===== src/rtl/rbot_pkg.sv =====
// rbot_pkg -- shared definitions for the cube-robot motion blocks.
//   Face index constants (U,D,F,B,L,R = 0..5), the move_sequencer state
//   encoding, default step counts for quarter and half turns, and a helper
//   that maps a face index to a one-hot driver select.
package rbot_pkg;

  localparam logic [2:0] FACE_U = 3'd0;
  localparam logic [2:0] FACE_D = 3'd1;
  localparam logic [2:0] FACE_F = 3'd2;
  localparam logic [2:0] FACE_B = 3'd3;
  localparam logic [2:0] FACE_L = 3'd4;
  localparam logic [2:0] FACE_R = 3'd5;
  localparam int         NUM_FACES = 6;

  localparam int DEF_QUARTER_STEPS = 50;
  localparam int DEF_HALF_STEPS    = 100;

  typedef enum logic [2:0] {
    S_IDLE   = 3'd0,
    S_START  = 3'd1,
    S_ARM    = 3'd2,
    S_WAIT   = 3'd3,
    S_SETTLE = 3'd4,
    S_HALT   = 3'd5
  } seq_state_e;

  // One-hot select for a face; illegal indices (6,7) select nothing.
  function automatic logic [NUM_FACES-1:0] face_onehot(input logic [2:0] face);
    logic [NUM_FACES-1:0] oh;
    oh = '0;
    for (int i = 0; i < NUM_FACES; i++) begin
      if (face == 3'(i)) oh[i] = 1'b1;
    end
    return oh;
  endfunction

endpackage


===== src/rtl/move_sequencer_if.sv =====
// move_sequencer_if -- command and driver-side signals of the move sequencer.
//   cmd_valid/cmd_face/cmd_dir/cmd_half/cmd_ready : move command handshake
//   drv_start/drv_dir/drv_steps/drv_done          : six stepper drivers
//   busy/fault/moves_done                         : status
//   modport slave  : the sequencer itself
//   modport master : the surrounding system (move FIFO, drivers, status reader)
interface move_sequencer_if;
  import rbot_pkg::*;

  logic                 cmd_valid;
  logic [2:0]           cmd_face;
  logic                 cmd_dir;
  logic                 cmd_half;
  logic                 cmd_ready;
  logic [NUM_FACES-1:0] drv_start;
  logic                 drv_dir;
  logic [7:0]           drv_steps;
  logic [NUM_FACES-1:0] drv_done;
  logic                 busy;
  logic                 fault;
  logic [15:0]          moves_done;

  modport slave (
    input  cmd_valid, cmd_face, cmd_dir, cmd_half, drv_done,
    output cmd_ready, drv_start, drv_dir, drv_steps, busy, fault, moves_done
  );

  modport master (
    output cmd_valid, cmd_face, cmd_dir, cmd_half, drv_done,
    input  cmd_ready, drv_start, drv_dir, drv_steps, busy, fault, moves_done
  );

endinterface


===== src/rtl/interval_counter.sv =====
// interval_counter -- loadable down-counter with a zero flag.
//   clock, reset_n : clock and synchronous active-low reset (count -> 0)
//   load, load_val : load the count (load wins over dec)
//   dec            : decrement by one; holds at zero
//   zero           : count is currently zero
module interval_counter #(
  parameter int WIDTH = 8
) (
  input  logic             clock,
  input  logic             reset_n,
  input  logic             load,
  input  logic [WIDTH-1:0] load_val,
  input  logic             dec,
  output logic             zero
);

  logic [WIDTH-1:0] count_q, count_d;

  always_comb begin
    count_d = count_q;
    if (load) begin
      count_d = load_val;
    end else if (dec && (count_q != '0)) begin
      count_d = count_q - WIDTH'(1);
    end
  end

  always_ff @(posedge clock) begin
    if (!reset_n) begin
      count_q <= '0;
    end else begin
      count_q <= count_d;
    end
  end

  assign zero = (count_q == '0);

endmodule


===== src/rtl/move_sequencer.sv =====
// move_sequencer -- issues one face turn at a time to six stepper drivers.
//   clock, reset_n : clock, synchronous active-low reset
//   bus (slave)    : command handshake in, driver start/dir/steps out,
//                    driver done in, busy/fault/moves_done status out
// A move is: accept -> START (one-cycle start pulse) -> ARM (done ignored
// while the driver clears its previous done) -> WAIT (for the selected
// driver's done, bounded by a timeout) -> SETTLE (fixed idle hold) -> IDLE.
// Timeouts and illegal faces park the block in HALT until reset.
// All outputs are registered.
module move_sequencer
  import rbot_pkg::*;
#(
  parameter int QUARTER_STEPS  = DEF_QUARTER_STEPS,
  parameter int HALF_STEPS     = DEF_HALF_STEPS,
  parameter int SETTLE_CYCLES  = 500000,
  parameter int TIMEOUT_CYCLES = 50000000
) (
  input logic             clock,
  input logic             reset_n,
  move_sequencer_if.slave bus
);

  localparam int SETTLE_W  = (SETTLE_CYCLES  > 1) ? $clog2(SETTLE_CYCLES)  : 1;
  localparam int TIMEOUT_W = (TIMEOUT_CYCLES > 1) ? $clog2(TIMEOUT_CYCLES) : 1;

  // Counters are loaded with N-1 so that the zero flag marks the Nth cycle.
  localparam logic [SETTLE_W-1:0]  SETTLE_LOAD  = SETTLE_W'(SETTLE_CYCLES - 1);
  localparam logic [TIMEOUT_W-1:0] TIMEOUT_LOAD = TIMEOUT_W'(TIMEOUT_CYCLES - 1);
  localparam logic [7:0]           QUARTER_CNT  = 8'(QUARTER_STEPS);
  localparam logic [7:0]           HALF_CNT     = 8'(HALF_STEPS);

  seq_state_e           state_q, state_d;
  logic [2:0]           face_q, face_d;
  logic                 cmd_ready_q, cmd_ready_d;
  logic [NUM_FACES-1:0] drv_start_q, drv_start_d;
  logic                 drv_dir_q, drv_dir_d;
  logic [7:0]           drv_steps_q, drv_steps_d;
  logic                 busy_q, busy_d;
  logic                 fault_q, fault_d;
  logic [15:0]          moves_done_q, moves_done_d;

  logic accept;
  logic face_legal;
  logic done_sel;
  logic settle_zero;
  logic timeout_zero;

  // cmd_ready_q is only ever high in IDLE without a fault.
  assign accept     = bus.cmd_valid & cmd_ready_q;
  assign face_legal = (bus.cmd_face <= FACE_R);
  // Only the active face's done matters; the others are don't-care.
  assign done_sel   = |(bus.drv_done & face_onehot(face_q));

  interval_counter #(.WIDTH(SETTLE_W)) u_settle (
    .clock    (clock),
    .reset_n  (reset_n),
    .load     ((state_q == S_WAIT) && done_sel),
    .load_val (SETTLE_LOAD),
    .dec      (state_q == S_SETTLE),
    .zero     (settle_zero)
  );

  interval_counter #(.WIDTH(TIMEOUT_W)) u_timeout (
    .clock    (clock),
    .reset_n  (reset_n),
    .load     (state_q == S_ARM),
    .load_val (TIMEOUT_LOAD),
    .dec      ((state_q == S_WAIT) && !done_sel),
    .zero     (timeout_zero)
  );

  always_ff @(posedge clock) begin
    if (!reset_n) begin
      state_q      <= S_IDLE;
      face_q       <= '0;
      cmd_ready_q  <= 1'b0;
      drv_start_q  <= '0;
      drv_dir_q    <= 1'b0;
      drv_steps_q  <= '0;
      busy_q       <= 1'b0;
      fault_q      <= 1'b0;
      moves_done_q <= '0;
    end else begin
      state_q      <= state_d;
      face_q       <= face_d;
      cmd_ready_q  <= cmd_ready_d;
      drv_start_q  <= drv_start_d;
      drv_dir_q    <= drv_dir_d;
      drv_steps_q  <= drv_steps_d;
      busy_q       <= busy_d;
      fault_q      <= fault_d;
      moves_done_q <= moves_done_d;
    end
  end

  always_comb begin
    state_d = state_q;
    unique case (state_q)
      S_IDLE:   if (accept) state_d = face_legal ? S_START : S_HALT;
      S_START:  state_d = S_ARM;
      S_ARM:    state_d = S_WAIT;
      S_WAIT: begin
        // Done wins over a timeout expiring in the same cycle.
        if (done_sel)          state_d = S_SETTLE;
        else if (timeout_zero) state_d = S_HALT;
      end
      S_SETTLE: if (settle_zero) state_d = S_IDLE;
      S_HALT:   state_d = S_HALT;
      default:  state_d = S_IDLE;
    endcase
  end

  // Registered outputs are computed from the next state so that each one
  // is valid in the same cycle as the state it belongs to.
  always_comb begin
    face_d       = face_q;
    drv_dir_d    = drv_dir_q;
    drv_steps_d  = drv_steps_q;
    moves_done_d = moves_done_q;

    if ((state_q == S_IDLE) && accept) begin
      face_d      = bus.cmd_face;
      drv_dir_d   = bus.cmd_dir;
      drv_steps_d = bus.cmd_half ? HALF_CNT : QUARTER_CNT;
    end

    if ((state_q == S_WAIT) && done_sel) begin
      moves_done_d = moves_done_q + 16'd1;
    end

    fault_d     = fault_q | (state_d == S_HALT);
    busy_d      = (state_d != S_IDLE);
    cmd_ready_d = (state_d == S_IDLE) && !fault_d;
    drv_start_d = (state_d == S_START) ? face_onehot(face_d) : '0;
  end

  assign bus.cmd_ready  = cmd_ready_q;
  assign bus.drv_start  = drv_start_q;
  assign bus.drv_dir    = drv_dir_q;
  assign bus.drv_steps  = drv_steps_q;
  assign bus.busy       = busy_q;
  assign bus.fault      = fault_q;
  assign bus.moves_done = moves_done_q;

endmodule


===== src/flat_wrapper.sv =====
// flat-port wrapper written by rule: the top's interface ports become plain ports
module move_sequencer_flat import rbot_pkg::*;
#(
  parameter int QUARTER_STEPS  = DEF_QUARTER_STEPS,
  parameter int HALF_STEPS     = DEF_HALF_STEPS,
  parameter int SETTLE_CYCLES  = 500000,
  parameter int TIMEOUT_CYCLES = 50000000
)
  (clock, reset_n, bus_cmd_valid, bus_cmd_face, bus_cmd_dir, bus_cmd_half, bus_drv_done, bus_cmd_ready, bus_drv_start, bus_drv_dir, bus_drv_steps, bus_busy, bus_fault, bus_moves_done);
  move_sequencer_if bus_i ();
  input logic clock;
  input logic reset_n;
  input wire logic [$bits(bus_i.cmd_valid)-1:0] bus_cmd_valid;
  input wire logic [$bits(bus_i.cmd_face)-1:0] bus_cmd_face;
  input wire logic [$bits(bus_i.cmd_dir)-1:0] bus_cmd_dir;
  input wire logic [$bits(bus_i.cmd_half)-1:0] bus_cmd_half;
  input wire logic [$bits(bus_i.drv_done)-1:0] bus_drv_done;
  output wire logic [$bits(bus_i.cmd_ready)-1:0] bus_cmd_ready;
  output wire logic [$bits(bus_i.drv_start)-1:0] bus_drv_start;
  output wire logic [$bits(bus_i.drv_dir)-1:0] bus_drv_dir;
  output wire logic [$bits(bus_i.drv_steps)-1:0] bus_drv_steps;
  output wire logic [$bits(bus_i.busy)-1:0] bus_busy;
  output wire logic [$bits(bus_i.fault)-1:0] bus_fault;
  output wire logic [$bits(bus_i.moves_done)-1:0] bus_moves_done;
  assign bus_i.cmd_valid = bus_cmd_valid;
  assign bus_i.cmd_face = bus_cmd_face;
  assign bus_i.cmd_dir = bus_cmd_dir;
  assign bus_i.cmd_half = bus_cmd_half;
  assign bus_i.drv_done = bus_drv_done;
  assign bus_cmd_ready = bus_i.cmd_ready;
  assign bus_drv_start = bus_i.drv_start;
  assign bus_drv_dir = bus_i.drv_dir;
  assign bus_drv_steps = bus_i.drv_steps;
  assign bus_busy = bus_i.busy;
  assign bus_fault = bus_i.fault;
  assign bus_moves_done = bus_i.moves_done;
  move_sequencer #(.QUARTER_STEPS(QUARTER_STEPS), .HALF_STEPS(HALF_STEPS), .SETTLE_CYCLES(SETTLE_CYCLES), .TIMEOUT_CYCLES(TIMEOUT_CYCLES)) u_core (.clock(clock), .reset_n(reset_n), .bus(bus_i));
endmodule

===== config.mk =====
export PLATFORM = asap7
export DESIGN_NAME = move_sequencer_flat
export DESIGN_NICKNAME = d
export VERILOG_FILES = /design/src/rtl/rbot_pkg.sv /design/src/rtl/move_sequencer_if.sv /design/src/rtl/interval_counter.sv /design/src/rtl/move_sequencer.sv /design/src/flat_wrapper.sv
export SDC_FILE = /design/constraint.sdc
export NUM_CORES = 1
export LEC_CHECK = 0
export ABC_CLOCK_PERIOD_IN_PS = 390
export BUFFER_PORTS_ARGS = -buffer_cell BUFx2_ASAP7_75t_R
export CAP_MARGIN = 10
export CORE_MARGIN = 2
export CORE_UTILIZATION = 55
export CORNER = TC
export DETAILED_ROUTE_END_ITERATION = 10
export HOLD_SLACK_MARGIN = 3.0
export PLACE_DENSITY = 0.79
export SLEW_MARGIN = 20
export SYNTH_ARGS = -nofsm -noshare
export SYNTH_HDL_FRONTEND = slang
export SYNTH_HIERARCHICAL = 1
export SYNTH_MINIMUM_KEEP_SIZE = 0
export SYNTH_SLANG_ARGS = --single-unit

===== constraint.sdc =====
# times in ps, capacitances in fF
create_clock -name clock -period 390 [get_ports clock]
set_clock_uncertainty 10 [all_clocks]
set_input_delay 78 -clock clock [delete_from_list [all_inputs] [get_ports clock]]
set_output_delay 78 -clock clock [all_outputs]
set_load 2 [all_outputs]

# Word level (Yosys, flattened, before mapping)

Cells that the tools add are included.

Equal/unequal tests: 17
Reductions and logical operators: 23
Muxes and demuxes: 24
$lt $le $gt $ge: 1
Bitwise logic cells: 4
Add/sub/neg operators: 3

Operators by type and width:

| kind                    | number |
|---|---|
| $mux W26                | 2 |
| $mux W19                | 2 |
| $logic_not A26 Y1       | 1 |
| $reduce_bool A26 Y1     | 1 |
| $sub A26 B1 Y26 const B | 1 |
| $eq A3 B3 Y1 const B    | 7 |
| $logic_not A19 Y1       | 1 |
| $reduce_bool A19 Y1     | 1 |
| $sub A19 B1 Y19 const B | 1 |
| $eq A3 B2 Y1 const B    | 6 |
| $mux W3                 | 6 |
| $pmux W3 S6             | 1 |
| $add A16 B1 Y16 const B | 1 |
| $eq A3 B1 Y1 const B    | 4 |
| $logic_not A3 Y1        | 4 |
| $mux W1                 | 12 |
| $mux W7                 | 1 |
| $and A6 B6 Y6           | 1 |
| $logic_and A1 B1 Y1     | 6 |
| $reduce_or A6 Y1        | 1 |
| $reduce_bool A2 Y1      | 2 |
| $reduce_or A2 Y1        | 2 |
| $le A3 B3 Y1 const B    | 1 |
| $reduce_bool A3 Y1      | 1 |
| other kinds (5)         | 6 |

Flip-flop bits (word level): 85
Output and inout bits: 34
Logic and storage cells: 85

# Logic depth before layout (Yosys ltp)

Gate-level depths: netlist (run 1).

Word-level depth: 10
Gate-level depth with buffers: 12
Gate-level depth less buffers: 9

# Hierarchy

The synthesis (run 1) kept the hierarchy.

By module, submodules not included:

| module                              | cells each | instances | area each (um^2) |
|---|---|---|---|
| interval_counter (u_core.u_timeout) | 229        | 1         | 28.518 |
| move_sequencer                      | 207        | 1         | 24.859 |
| interval_counter (u_core.u_settle)  | 164        | 1         | 19.625 |

# Worst setup path before layout (run 1)

OpenSTA, ideal clock, no wires.

Kind: flip-flop to flip-flop
From: register u_core.face_q[2]
To: register u_core.u_timeout.count_q[13]
Path slack: 2.7 ps
Period minus slack after synthesis: 387.3 ps
Cell stages (with the launch flop): 12
Arrival: 361.7 ps
Required time: 364.5 ps
Path through: DFFHQNx1 > BUFx2 > NAND2x1 > OA21x2 > OA222x2 > BUFx2 > AND2x2 > AND2x2 > OA31x2 > BUFx2 > OA21x2 > OR2x2

Cells in the longest elaborated chain, start to end: 8
Elaborated cells between the ends (all ways): 18
Those cells by class: eq/ne: 5; mux: 6; bitwise: 1; reduce/logical: 6

RTL lines:

| element                               | line                   | source |
|---|---|---|
| start, declared                       | move_sequencer.sv:33   | `logic [2:0] face_q, face_d;` |
| start signal, assigned                | move_sequencer.sv:75   | `face_q <= '0;` |
| start signal, assigned                | move_sequencer.sv:85   | `face_q <= face_d;` |
| $eq A3 B1 Y1 (tied with other cells)  | rbot_pkg.sv:32         | `if (face == 3'(i)) oh[i] = 1'b1;` |
| $mux W1                               | rbot_pkg.sv:32         |  |
| $and A6 B6 Y6 *                       | move_sequencer.sv:52   | `assign done_sel = \|(bus.drv_done & face_onehot(face_q));` |
| $reduce_or A6 Y1 *                    | move_sequencer.sv:52   |  |
| $logic_not A1 Y1 *                    | move_sequencer.sv:68   | `.dec ((state_q == S_WAIT) && !done_sel),` |
| $logic_and A1 B1 Y1 *                 | move_sequencer.sv:68   |  |
| $logic_and A1 B1 Y1 *                 | interval_counter.sv:23 | `end else if (dec && (count_q != '0)) begin` |
| $reduce_bool A2 Y1 (no source line) * | --                     |  |
| end signal, assigned                  | interval_counter.sv:32 | `count_q <= count_d;` |
| end, declared                         | interval_counter.sv:17 | `logic [WIDTH-1:0] count_q, count_d;` |

Every way passes the cells marked *; elsewhere a longest branch is shown, timed or not.
A chain may end at the register's enable or synchronous reset.

# Final worst setup path (run 1)

From: register u_core.face_q[2]
To: register u_core.u_settle.count_q[12]

Cells in the longest elaborated chain, start to end: 6
Elaborated cells between the ends (all ways): 16
Those cells by class: eq/ne: 5; mux: 6; bitwise: 1; reduce/logical: 4

RTL lines:

| element                              | line                   | source |
|---|---|---|
| $eq A3 B1 Y1 (tied with other cells) | rbot_pkg.sv:32         |  |
| $mux W1                              | rbot_pkg.sv:32         |  |
| $and A6 B6 Y6 *                      | move_sequencer.sv:52   |  |
| $reduce_or A6 Y1 *                   | move_sequencer.sv:52   |  |
| $logic_and A1 B1 Y1 *                | move_sequencer.sv:57   | `.load ((state_q == S_WAIT) && done_sel),` |
| $reduce_or A2 Y1 (no source line) *  | --                     |  |
| end signal, assigned                 | interval_counter.sv:32 |  |
| end, declared                        | interval_counter.sv:17 |  |

Marks and branches as above.

==> out/results.tsv, run 1 <==
stage	metric	value	unit
outcome	outcome	completed	
grt	m3_usage	15.2	%
setup_path	worst_ep_arrival_time	411	ps
grt	grt_usage	7.13	%
die	coreArea	130	um2
pwr	pwr-share-seq	32.5	%
setup_path	crit_type	flip-flop to flip-flop	
drt	final_antenna_net_count	0	
die	die_h	15.5	um
die	boundaryPins	48	
die	rows	42	
pwr	p_clk_share	25.4	%
sta	setup_ws	21.8	ps
sta	fmax	2720	MHz
setup_path	crit_path_frequent_cell	INVx1	
drt	drc	0	
cts	htreeDepth	3	
synth	synth-seq-area-share	32.0	%
pwr	ir_worst_vdd	4.63	mV
grt	m2_usage	14.9	%
cts	clock-sinks	80	
setup_path	crit_fanout	13	
setup_path	cp-end-kind	flip-flop	
setup_path	r2r-start	u_core/face_q[2]$_SDFF_PN0_	
setup_path	cp-start-kind	flip-flop	
die	die-area	241	um2
cts	clk_pin_slew	24	ps
cts	cts-hold-fix-buffers	0	
cts	cts_buffers	9	
grt	grt_pass1_wl	2330	um
min_path	whs_path_depth	3	
die	initial_utilization	56.2	%
setup_path	cp_slowest_cell	DFFHQNx1	
synth	avgSynthCellArea	0.122	um2
synth	ys_types	50	
min_path	holdPathEnd	u_core/bus.drv_start[4]$_SDFF_PN0_	
drt	wl_per_cell	1.84	um
layout	nFillCells	683	
grt	grt_most_used_layer	M3	
setup_path	worst-endpoint-required	433	ps
layout	diodes	0	
placed_design	dp_slack	10.9	ps
sta	rsz0062_at_grt	no	
sta	relSlewSlack	63.6	%
min_path	min_path_type	primary input to flip-flop	
drt	routed_wl	1420	um
setup_path	rr_endpoint	u_core/u_settle/count_q[12]$_SDFFE_PN0P_	
grt	use_m4	2.28	%
synth	synth_ff_type	DFFHQNx1	
min_path	hp-start	bus_cmd_face[0]	
grt	grt_max_degree	46	
sta	hold_viol	0	
drt	avgViaCountPerCell	7.14	
pwr	switchingPower	323	uW
placed_design	place.gp.congestion	0.561	
sta	setup-tns-final	0	ps
run	max_cap_violations	0	
synth	netlist_area	73.0	um2
synth	synth_cells	600	
drt	vias	5499	
layout	area_growth	12.2	%
sta	finalSetupViolations	0	
pwr	powerDensity	11400	nW/um2
pwr	p_comb_share	42.1	%
sta	period_minus_slack	368	ps
cts	cts_resized	0	
pwr	power.internal	610	uW
cts	cts_tree	done	
placed_design	post-dp-hpwl	1020	um
cts	cts_buffer_depth	2	
setup_path	rr_worst_depth	9	
synth	synth_seq_cells	80	
pwr	leakage	81.7	nW
layout	postLayoutCoreUtil	63.1	%
drt	drt_iter0_drc	156	
die	die_w	15.5	um
sta	period_share	94.4	%
grt	overflow	0	
synth	async_flop_share	0	%
cts	insertion_delay	66	ps
grt	grt_pass1_vias	5079	
sta	tightest_slew	117	ps
setup_path	rrSetupSlack	22	ps
sta	drv_slew	0	
cts	root_buffer	BUFx4	
drt	dr.pass1.iters	4	
setup_path	max_stage_delay	77	ps
placed_design	port_buffers	44	
synth	ys_warn_count	35	
layout	nets	696	
layout	post_route_cells_drive_above_1_share	31.2	%
cts	cts_setup_buffers	0	
setup_path	crit_chain	NAND2x1, OA21x2, OA222x2, OR2x2, INVx1, INVx1, BUFx3, AND5x1, OR3x1	
pwr	netSwitchingFraction	34.6	%
logic make-up (layout without fill, tap and decap cells):
family / Yosys count / count (layout) / share of synthesized area, %
AND/OR/NAND/NOR: 258 / 258 / 34.2
flip-flops: 80 / 80 / 32.0
AO/OA/AOI/OAI: 126 / 126 / 20.2
other: 2 / 49 / 0.120
XOR/XNOR: 18 / 18 / 3.99
buffers and inverters: 116 / 155 / 9.49
synthesized netlist by cell type, types with 16 or more instances:
cell / n / share of area [%]
AOI21x1: 20 / 3.2
INVx1: 77 / 4.6
AND4x1: 22 / 3.1
AND2x2: 35 / 4.2
OR3x1: 37 / 4.4
AND3x1: 58 / 7.0
BUFx2: 25 / 2.5
DFFHQNx1: 80 / 32
OA211x2: 16 / 2.6
AO21x1: 16 / 1.9
OA21x2: 30 / 4.2
NAND2x1: 31 / 3.7
stage by stage:
stage                     std cells  power, mW  area (um2)  hold WS [ps]
after floorplan                 647      0.669        75.1          43.0
after global placement          755      0.698        79.1          44.1
after detailed placement        755      0.702        79.1          44.5
after CTS                       770      0.932        81.9          30.3
after global routing            770      0.960        81.9          28.6
final                           770      0.933        81.9          32.6
power groups by stage:
stage / sequential [mW] / combinational (mW) / clock [mW]
3_3_place_gp: 0.313 / 0.385 / 0
4_1_cts: 0.303 / 0.390 / 0.239
5_1_grt: 0.305 / 0.409 / 0.246
3_5_place_dp: 0.314 / 0.389 / 0
6_report: 0.303 / 0.393 / 0.237
2_1_floorplan: 0.308 / 0.361 / 0
worst max-delay path: cells and delay by family (launching register included):
| kind | cells | cell delay (ps) |
|---|---|---|
| simple gates | 4 | 109 |
| buf+inv | 3 | 96 |
| flops | 1 | 77 |
| compound gates | 2 | 62 |
registers in the layout (all words and copies together), names as in the netlist:
signal,cells
u_core/u_timeout/count_q,26
u_core/face_q,3
u_core/u_settle/count_q,19
u_core/bus.drv_start,6
u_core/bus.moves_done,16
u_core/bus.busy,1
u_core/bus.drv_steps,3
u_core/bus.drv_dir,1
u_core/state_q,3
u_core/bus.fault,1
u_core/bus.cmd_ready,1
worst max-delay path by stage:
stage	start	end	slack [ps]	cells past startpoint
2_1_floorplan	u_core/face_q[2]$_SDFF_PN0_	u_core/u_timeout/count_q[13]$_SDFFE_PN0P_	3	11
3_3_place_gp	bus_drv_done[1]	u_core/u_settle/count_q[17]$_SDFFE_PN0P_	17	10
3_5_place_dp	bus_drv_done[0]	u_core/u_settle/count_q[17]$_SDFFE_PN0P_	11	10
4_1_cts	u_core/face_q[2]$_SDFF_PN0_	u_core/u_settle/count_q[12]$_SDFFE_PN0P_	22	9
5_1_grt	u_core/face_q[2]$_SDFF_PN0_	u_core/u_settle/count_q[10]$_SDFFE_PN0P_	11	9
6_report	u_core/face_q[2]$_SDFF_PN0_	u_core/u_settle/count_q[12]$_SDFFE_PN0P_	22	9
layout by cell type (no fill, tap or decap), drive strengths merged, types with 19 or more instances in the layout:
master  synthesis  layout
DFFHQN         80      80
INV            78      78
BUF            38      77
AND3           61      61
OR3            38      38
AND2           35      35
AND4           35      35
NAND2          31      31
OA21           30      30
TIEHI           1      30
AOI21          20      20
TIELO           1      19
metal layers:
metal  vias up  wire (um)
M5           0         42
M7           -          0
M2        2952        534
M6           0          0
M4          46         98
M3         256        745
M1        2245          -
cell type report:
type | count | area [um2] | area share [%]
Sequential cell | 80 | 23.3 | 28.5
Clock buffer | 15 | 2.84 | 3.47
Multi-Input combinational cell | 402 | 42.7 | 52.1
Inverter | 78 | 3.46 | 4.22
Tie cell | 49 | 2.14 | 2.62
Timing Repair Buffer | 62 | 5.02 | 6.12
Tap cell | 84 | 2.45 | 2.99
(Power assumes the default switching activity.)
==> run 2, diff against run 1 <==
ABC_CLOCK_PERIOD_IN_PS = 460   (was 390)
PLACE_DENSITY = 0.77   (was 0.79)
SYNTH_HIERARCHICAL = not set   (was 1)
SYNTH_MINIMUM_KEEP_SIZE = not set   (was 0)
clock period = 460 ps   (was 390 ps; I/O delays follow)
==> out/results.tsv, run 2 <==
stage	metric	value	unit
outcome	outcome	completed	
die	initial_utilization	56.9	%
cts	cts_resized	0	
synth	yosysMostFrequentCell	DFFHQNx1	
cts	cts_buffer_depth	2	
cts	cts_buffers	9	
drt	final_antenna_net_count	0	
pwr	leakage	65.3	nW
grt	m2_usage	12.9	%
cts	clock-sinks	80	
layout	nFillCells	555	
setup_path	max_stage_delay	75	ps
die	die_h	14.5	um
cts	root_buffer	BUFx2	
grt	overflow	0	
layout	area_growth	9.46	%
sta	tightest_slew	134	ps
drt	dr.pass1.iters	4	
placed_design	place.gp.congestion	0.564	
drt	wl_per_cell	1.88	um
setup_path	crit_path_frequent_cell	AND4x2	
layout	largest_reg_flops	26	
grt	m3_usage	12.7	%
synth	async_flop_share	0	%
drt	vias	4279	
die	die_w	14.5	um
layout	mostFrequentLayoutCells	DFFHQNx1, INVx1, BUFx2	
cts	insertion_delay	69	ps
placed_design	post-dp-hpwl	792	um
synth	synth_cells	469	
setup_path	worst_ep_arrival_time	406	ps
layout	layout.cells.non_filler	585	
die	coreArea	107	um2
drt	routed_wl	1100	um
grt	grt_max_degree	35	
die	die-area	211	um2
synth	synth.area.top_cells	DFFHQNx1, XNOR2x2, AND3x1	
sta	period_minus_slack	361	ps
grt	grt_usage	6.33	%
placed_design	port_buffers	44	
synth	ys_types	38	
layout	diodes	0	
sta	rsz0062_at_grt	no	
layout	largest-register	u_core.u_timeout.count_q	
pwr	ir_worst_vdd	6.25	mV
drt	drc	0	
synth	synth_ff_type	DFFHQNx1	
placed_design	placed_cells	569	
drt	drt_iter0_drc	130	
setup_path	cp_slowest_cell	DFFHQNx1	
layout	post_route_cells_drive_above_1_share	36.1	%
synth	netlist_area	60.9	um2
sta	fmax	2770	MHz
synth	avgSynthCellArea	0.130	um2
sta	period_share	78.4	%
setup_path	cp-end-kind	flip-flop	
synth	synth_top_area_share	38.3	%
setup_path	critPathTopFamily	simple AND/OR/NAND/NOR gates	
layout	layout_commonest_cell	DFFHQNx1	
cts	cts_setup_buffers	0	
cts	cts-hold-fix-buffers	0	
setup_path	crit_buf_inv	0	
setup_path	cp-start-kind	flip-flop	
layout	nets	518	
sta	finalSetupViolations	0	
cts	clk_pin_slew	41	ps
synth	yosysTopAreaCell	DFFHQNx1	
setup_path	crit_fanout	8	
sta	setup-tns-final	0	ps
min_path	min_path_type	primary input to flip-flop	
placed_design	dpl_cell_area	64.7	um2
synth	synth-seq-area-share	38.3	%
sta	relSlewSlack	58.2	%
grt	grt_most_used_layer	M2	
die	boundaryPins	48	
sta	drv_slew	0	
drt	avgViaCountPerCell	7.31	
run	max_cap_violations	0	
synth	yosys-top-cells-count	DFFHQNx1, INVx1, AND3x1, AND2x2, OA21x2	
synth	synth_seq_cells	80	
setup_path	crit_chain	AND4x1, AND4x2, AND3x4, OA31x2, AND3x2, AND4x2	
grt	grt_pass1_vias	3915	
setup_path	worst-endpoint-required	506	ps
layout	postLayoutCellArea	66.6	um2
grt	grt_pass1_wl	1790	um
grt	use_m4	2.94	%
sta	hold_viol	0	
die	rows	38	
cts	cts_tree	done	
synth	ys_warn_count	1	
pwr	powerDensity	10900	nW/um2
cts	htreeDepth	3	
setup_path	crit_type	flip-flop to flip-flop	
-- run 2: cell count changes after synthesis, moves of 5 or more --
cell | previous run | this run
OR3x1 | 37 | 19
AND4x2 | 13 | 6
OAI21x1 | 15 | 10
INVx1 | 77 | 58
NAND2x1 | 31 | 26
AND5x1 | 15 | 8
AND3x1 | 58 | 41
XNOR2x2 | 15 | 25
AND2x2 | 35 | 30
AO32x1 | 12 | 1
OR2x2 | 11 | 4
NAND3x1 | 3 | 8
BUFx2 | 25 | 19
-- run 2: cells by family (layout without fill, tap and decap cells) --
family / Yosys count / count (layout) / synth area share (%)
AOI/OAI and AO/OA: 87 / 87 / 16.3
xor gates and xnor gates: 27 / 27 / 7.11
buffers and inverters: 83 / 121 / 7.42
DFF: 80 / 80 / 38.3
other: 1 / 3 / 0.0718
and+or+nand+nor: 191 / 191 / 30.8
-- run 2: layout make-up --
cell class	count	area (um2)	share of cell area (%)
Clock buffer	12	1.37	2.06
Clock inverter	4	0.598	0.897
Inverter	58	2.54	3.81
Multi-Input combinational cell	305	33.0	49.5
Sequential cell	80	23.3	35.0
Tap cell	76	2.22	3.33
Tie cell	3	0.131	0.197
Timing Repair Buffer	47	3.47	5.21
-- run 2: worst min-delay path: cells and delay by family --
kind                   cells  cell delay (ps)
AOI/OAI and AO/OA          1                9
buffers and inverters      1               13
and+or+nand+nor            1               19
-- run 2: power by group --
group	leakage, nW	total [mW]	switching, mW	internal (mW)
Combinational	45.5	0.309	0.167	0.142
Clock	2.16	0.134	0.0767	0.0575
Sequential	17.6	0.281	0.0271	0.253
Total	65.3	0.723	0.270	0.453
-- run 2: final timing paths --
path | cells past startpoint | slack (ps) | startpoint | end
max | 6 | 99 | u_core.u_timeout.count_q[17]$_SDFFE_PN0P_ | u_core.bus.cmd_ready$_SDFF_PN0_
min | 3 | 36 | bus_cmd_half | u_core.bus.drv_steps[4]$_SDFFE_PN0P_
max reg2reg | 6 | 99 | u_core.u_timeout.count_q[17]$_SDFFE_PN0P_ | u_core.bus.cmd_ready$_SDFF_PN0_
min reg2reg | 1 | 46 | u_core.bus.fault$_SDFF_PN0_ | u_core.bus.cmd_ready$_SDFF_PN0_
-- run 2: metal layers --
| metal | wire length, um | share of wire [%] | up-vias |
|---|---|---|---|
| M7 | 0 | 0 | - |
| M6 | 0 | 0 | 0 |
| M5 | 49 | 4.5 | 0 |
| M4 | 106 | 9.6 | 54 |
| M3 | 537 | 49 | 241 |
| M2 | 408 | 37 | 2290 |
| M1 | - | - | 1694 |
-- run 2: stage by stage --
step	hold slack [ps]	util [%]	worst slack [ps]	total power [mW]
after floorplan	44.7	-	113	0.567
after global placement	46.0	60.5	89.5	0.592
after detailed placement	48.4	60.5	89.2	0.596
after CTS	32.1	62.3	103	0.723
after global routing	30.5	62.3	91.4	0.747
final	35.8	62.3	99.3	0.723
==> run 3, diff against run 2 <==
ABC_CLOCK_PERIOD_IN_PS = 370   (was 460)
clock period = 370 ps   (was 460 ps; I/O delays follow)
==> out/results.tsv, run 3 (synthesized netlist as in run 2, its figures left out) <==
stage	metric	value	unit
cts	cts_buffers	9	
grt	grt_usage	6.36	%
drt	wl_m2	423	um
cts	cts_buffer_depth	2	
drt	drt_iter0_drc	102	
drt	wl_per_cell	1.87	um
setup_path	worst-endpoint-required	415	ps
layout	diodes	0	
cts	clk_pin_slew	41	ps
setup_path	crit_type	flip-flop to flip-flop	
cts	cts_resized	0	
placed_design	port_buffers	44	
setup_path	cp-start-kind	flip-flop	
drt	final_antenna_net_count	0	
pwr	powerDensity	13700	nW/um2
die	rows	38	
sta	relSlewSlack	59.3	%
setup_path	crit_fanout	14	
sta	setup-tns-final	0	ps
die	coreArea	107	um2
sta	period_share	95.3	%
die	initial_utilization	56.9	%
pwr	leakage	66.5	nW
cts	insertion_delay	67	ps
setup_path	cp-end-kind	flip-flop	
die	die_w	14.5	um
min_path	whs_path_depth	3	
cts	cts_setup_buffers	0	
sta	drv_slew	0	
layout	mostFrequentLayoutCells	DFFHQNx1, INVx1, BUFx2	
sta	fmax	2840	MHz
sta	rsz0062_at_grt	no	
layout	layout_commonest_cell	DFFHQNx1	
drt	drc	0	
drt	routed_wl	1100	um
drt	dr.pass1.iters	4	
pwr	power.total	919	uW
die	boundaryPins	48	
cts	htreeDepth	3	
cts	cts-hold-fix-buffers	0	
grt	grt_pass1_wl	1800	um
sta	tightest_slew	130	ps
cts	root_buffer	BUFx2	
die	die_h	14.5	um
drt	wl_m4	87	um
layout	area_growth	10.1	%
grt	grt_pass1_vias	3909	
layout	nFillCells	551	
setup_path	rr_worst_depth	6	
placed_design	post-dp-hpwl	797	um
outcome	outcome	completed	
layout	post_route_cells_drive_above_1_share	36.6	%
sta	period_minus_slack	353	ps
cts	cts_tree	done	
cts	clock-sinks	80	
placed_design	place.gp.congestion	0.553	
layout	largest_reg_flops	26	
run	max_cap_violations	0	
sta	finalSetupViolations	0	
layout	nets	522	
layout	largest-register	u_core.u_timeout.count_q	
sta	hold_viol	0	
setup_path	worst_ep_arrival_time	398	ps
drt	avgViaCountPerCell	7.06	
die	die-area	211	um2
grt	overflow	0	
pwr	ir_worst_vdd	6.69	mV
grt	grt_max_degree	63	
min_path	min_path_type	primary input to flip-flop	
drt	wl_m3	542	um
drt	vias	4161	
[run 3: changes by cell type in the layout (fill, tap and decap cells not counted), sizes merged]
cell | before | now
BUF | 59 | 65
CKINVDC | 1 | 0
INV | 61 | 60
[run 3: final cells by class]
| cell class | count | area (um2) | area share (%) |
|---|---|---|---|
| Clock inverter | 2 | 0.146 | 0.217 |
| Multi-Input combinational cell | 305 | 33.0 | 49.2 |
| Clock buffer | 14 | 1.82 | 2.72 |
| Tap cell | 76 | 2.22 | 3.31 |
| Tie cell | 3 | 0.131 | 0.196 |
| Timing Repair Buffer | 51 | 3.88 | 5.78 |
| Sequential cell | 80 | 23.3 | 34.8 |
| Inverter | 58 | 2.54 | 3.78 |
[run 3: critical path: stages (launching register included)]
cell,delay (ps)
DFFHQNx1,79
INVx1,29
AO21x1,28
AO222x2,67
OR5x2,71
XNOR2x2,33
AND2x2,19
[run 3: power by group]
part	internal, mW	total, mW	leakage, nW	switching, mW
registers	0.315	0.347	17.6	0.0322
clock network	0.0920	0.182	2.54	0.0904
logic	0.181	0.389	46.4	0.208
[run 3: metal layers]
layer / global-route usage, % / up-vias / part of all wire (%)
M7: 0 / - / 0
M6: 0 / 0 / 0
M5: 2.66 / 0 / 4.4
M4: 2.51 / 48 / 7.9
M3: 13.0 / 172 / 49
M2: 12.8 / 2239 / 38
M1: - / 1702 / -
[run 3: per-stage QoR]
step	setup WS [ps]	instances	utilization (%)	cell area, um2	hold WS [ps]
floorplan	36.4	471	-	61.0	44.7
global placement	19.8	573	60.9	65.1	45.0
detailed placement	17.1	573	60.9	65.1	47.0
CTS	19.2	589	62.7	67.1	17.7
global route	9.96	589	62.7	67.1	13.6
finish	17.4	589	62.7	67.1	20.9
[run 3: final timing paths]
check	from	end	slack, ps
setup reg to reg	u_core.face_q[0]$_SDFF_PN0_	u_core.u_timeout.count_q[9]$_SDFFE_PP0P_	17
setup / recovery	u_core.face_q[0]$_SDFF_PN0_	u_core.u_timeout.count_q[9]$_SDFFE_PP0P_	17
hold / removal	bus_cmd_half	u_core.bus.drv_steps[4]$_SDFFE_PN0P_	21
hold reg to reg	u_core.bus.fault$_SDFF_PN0_	u_core.bus.cmd_ready$_SDFF_PN0_	40
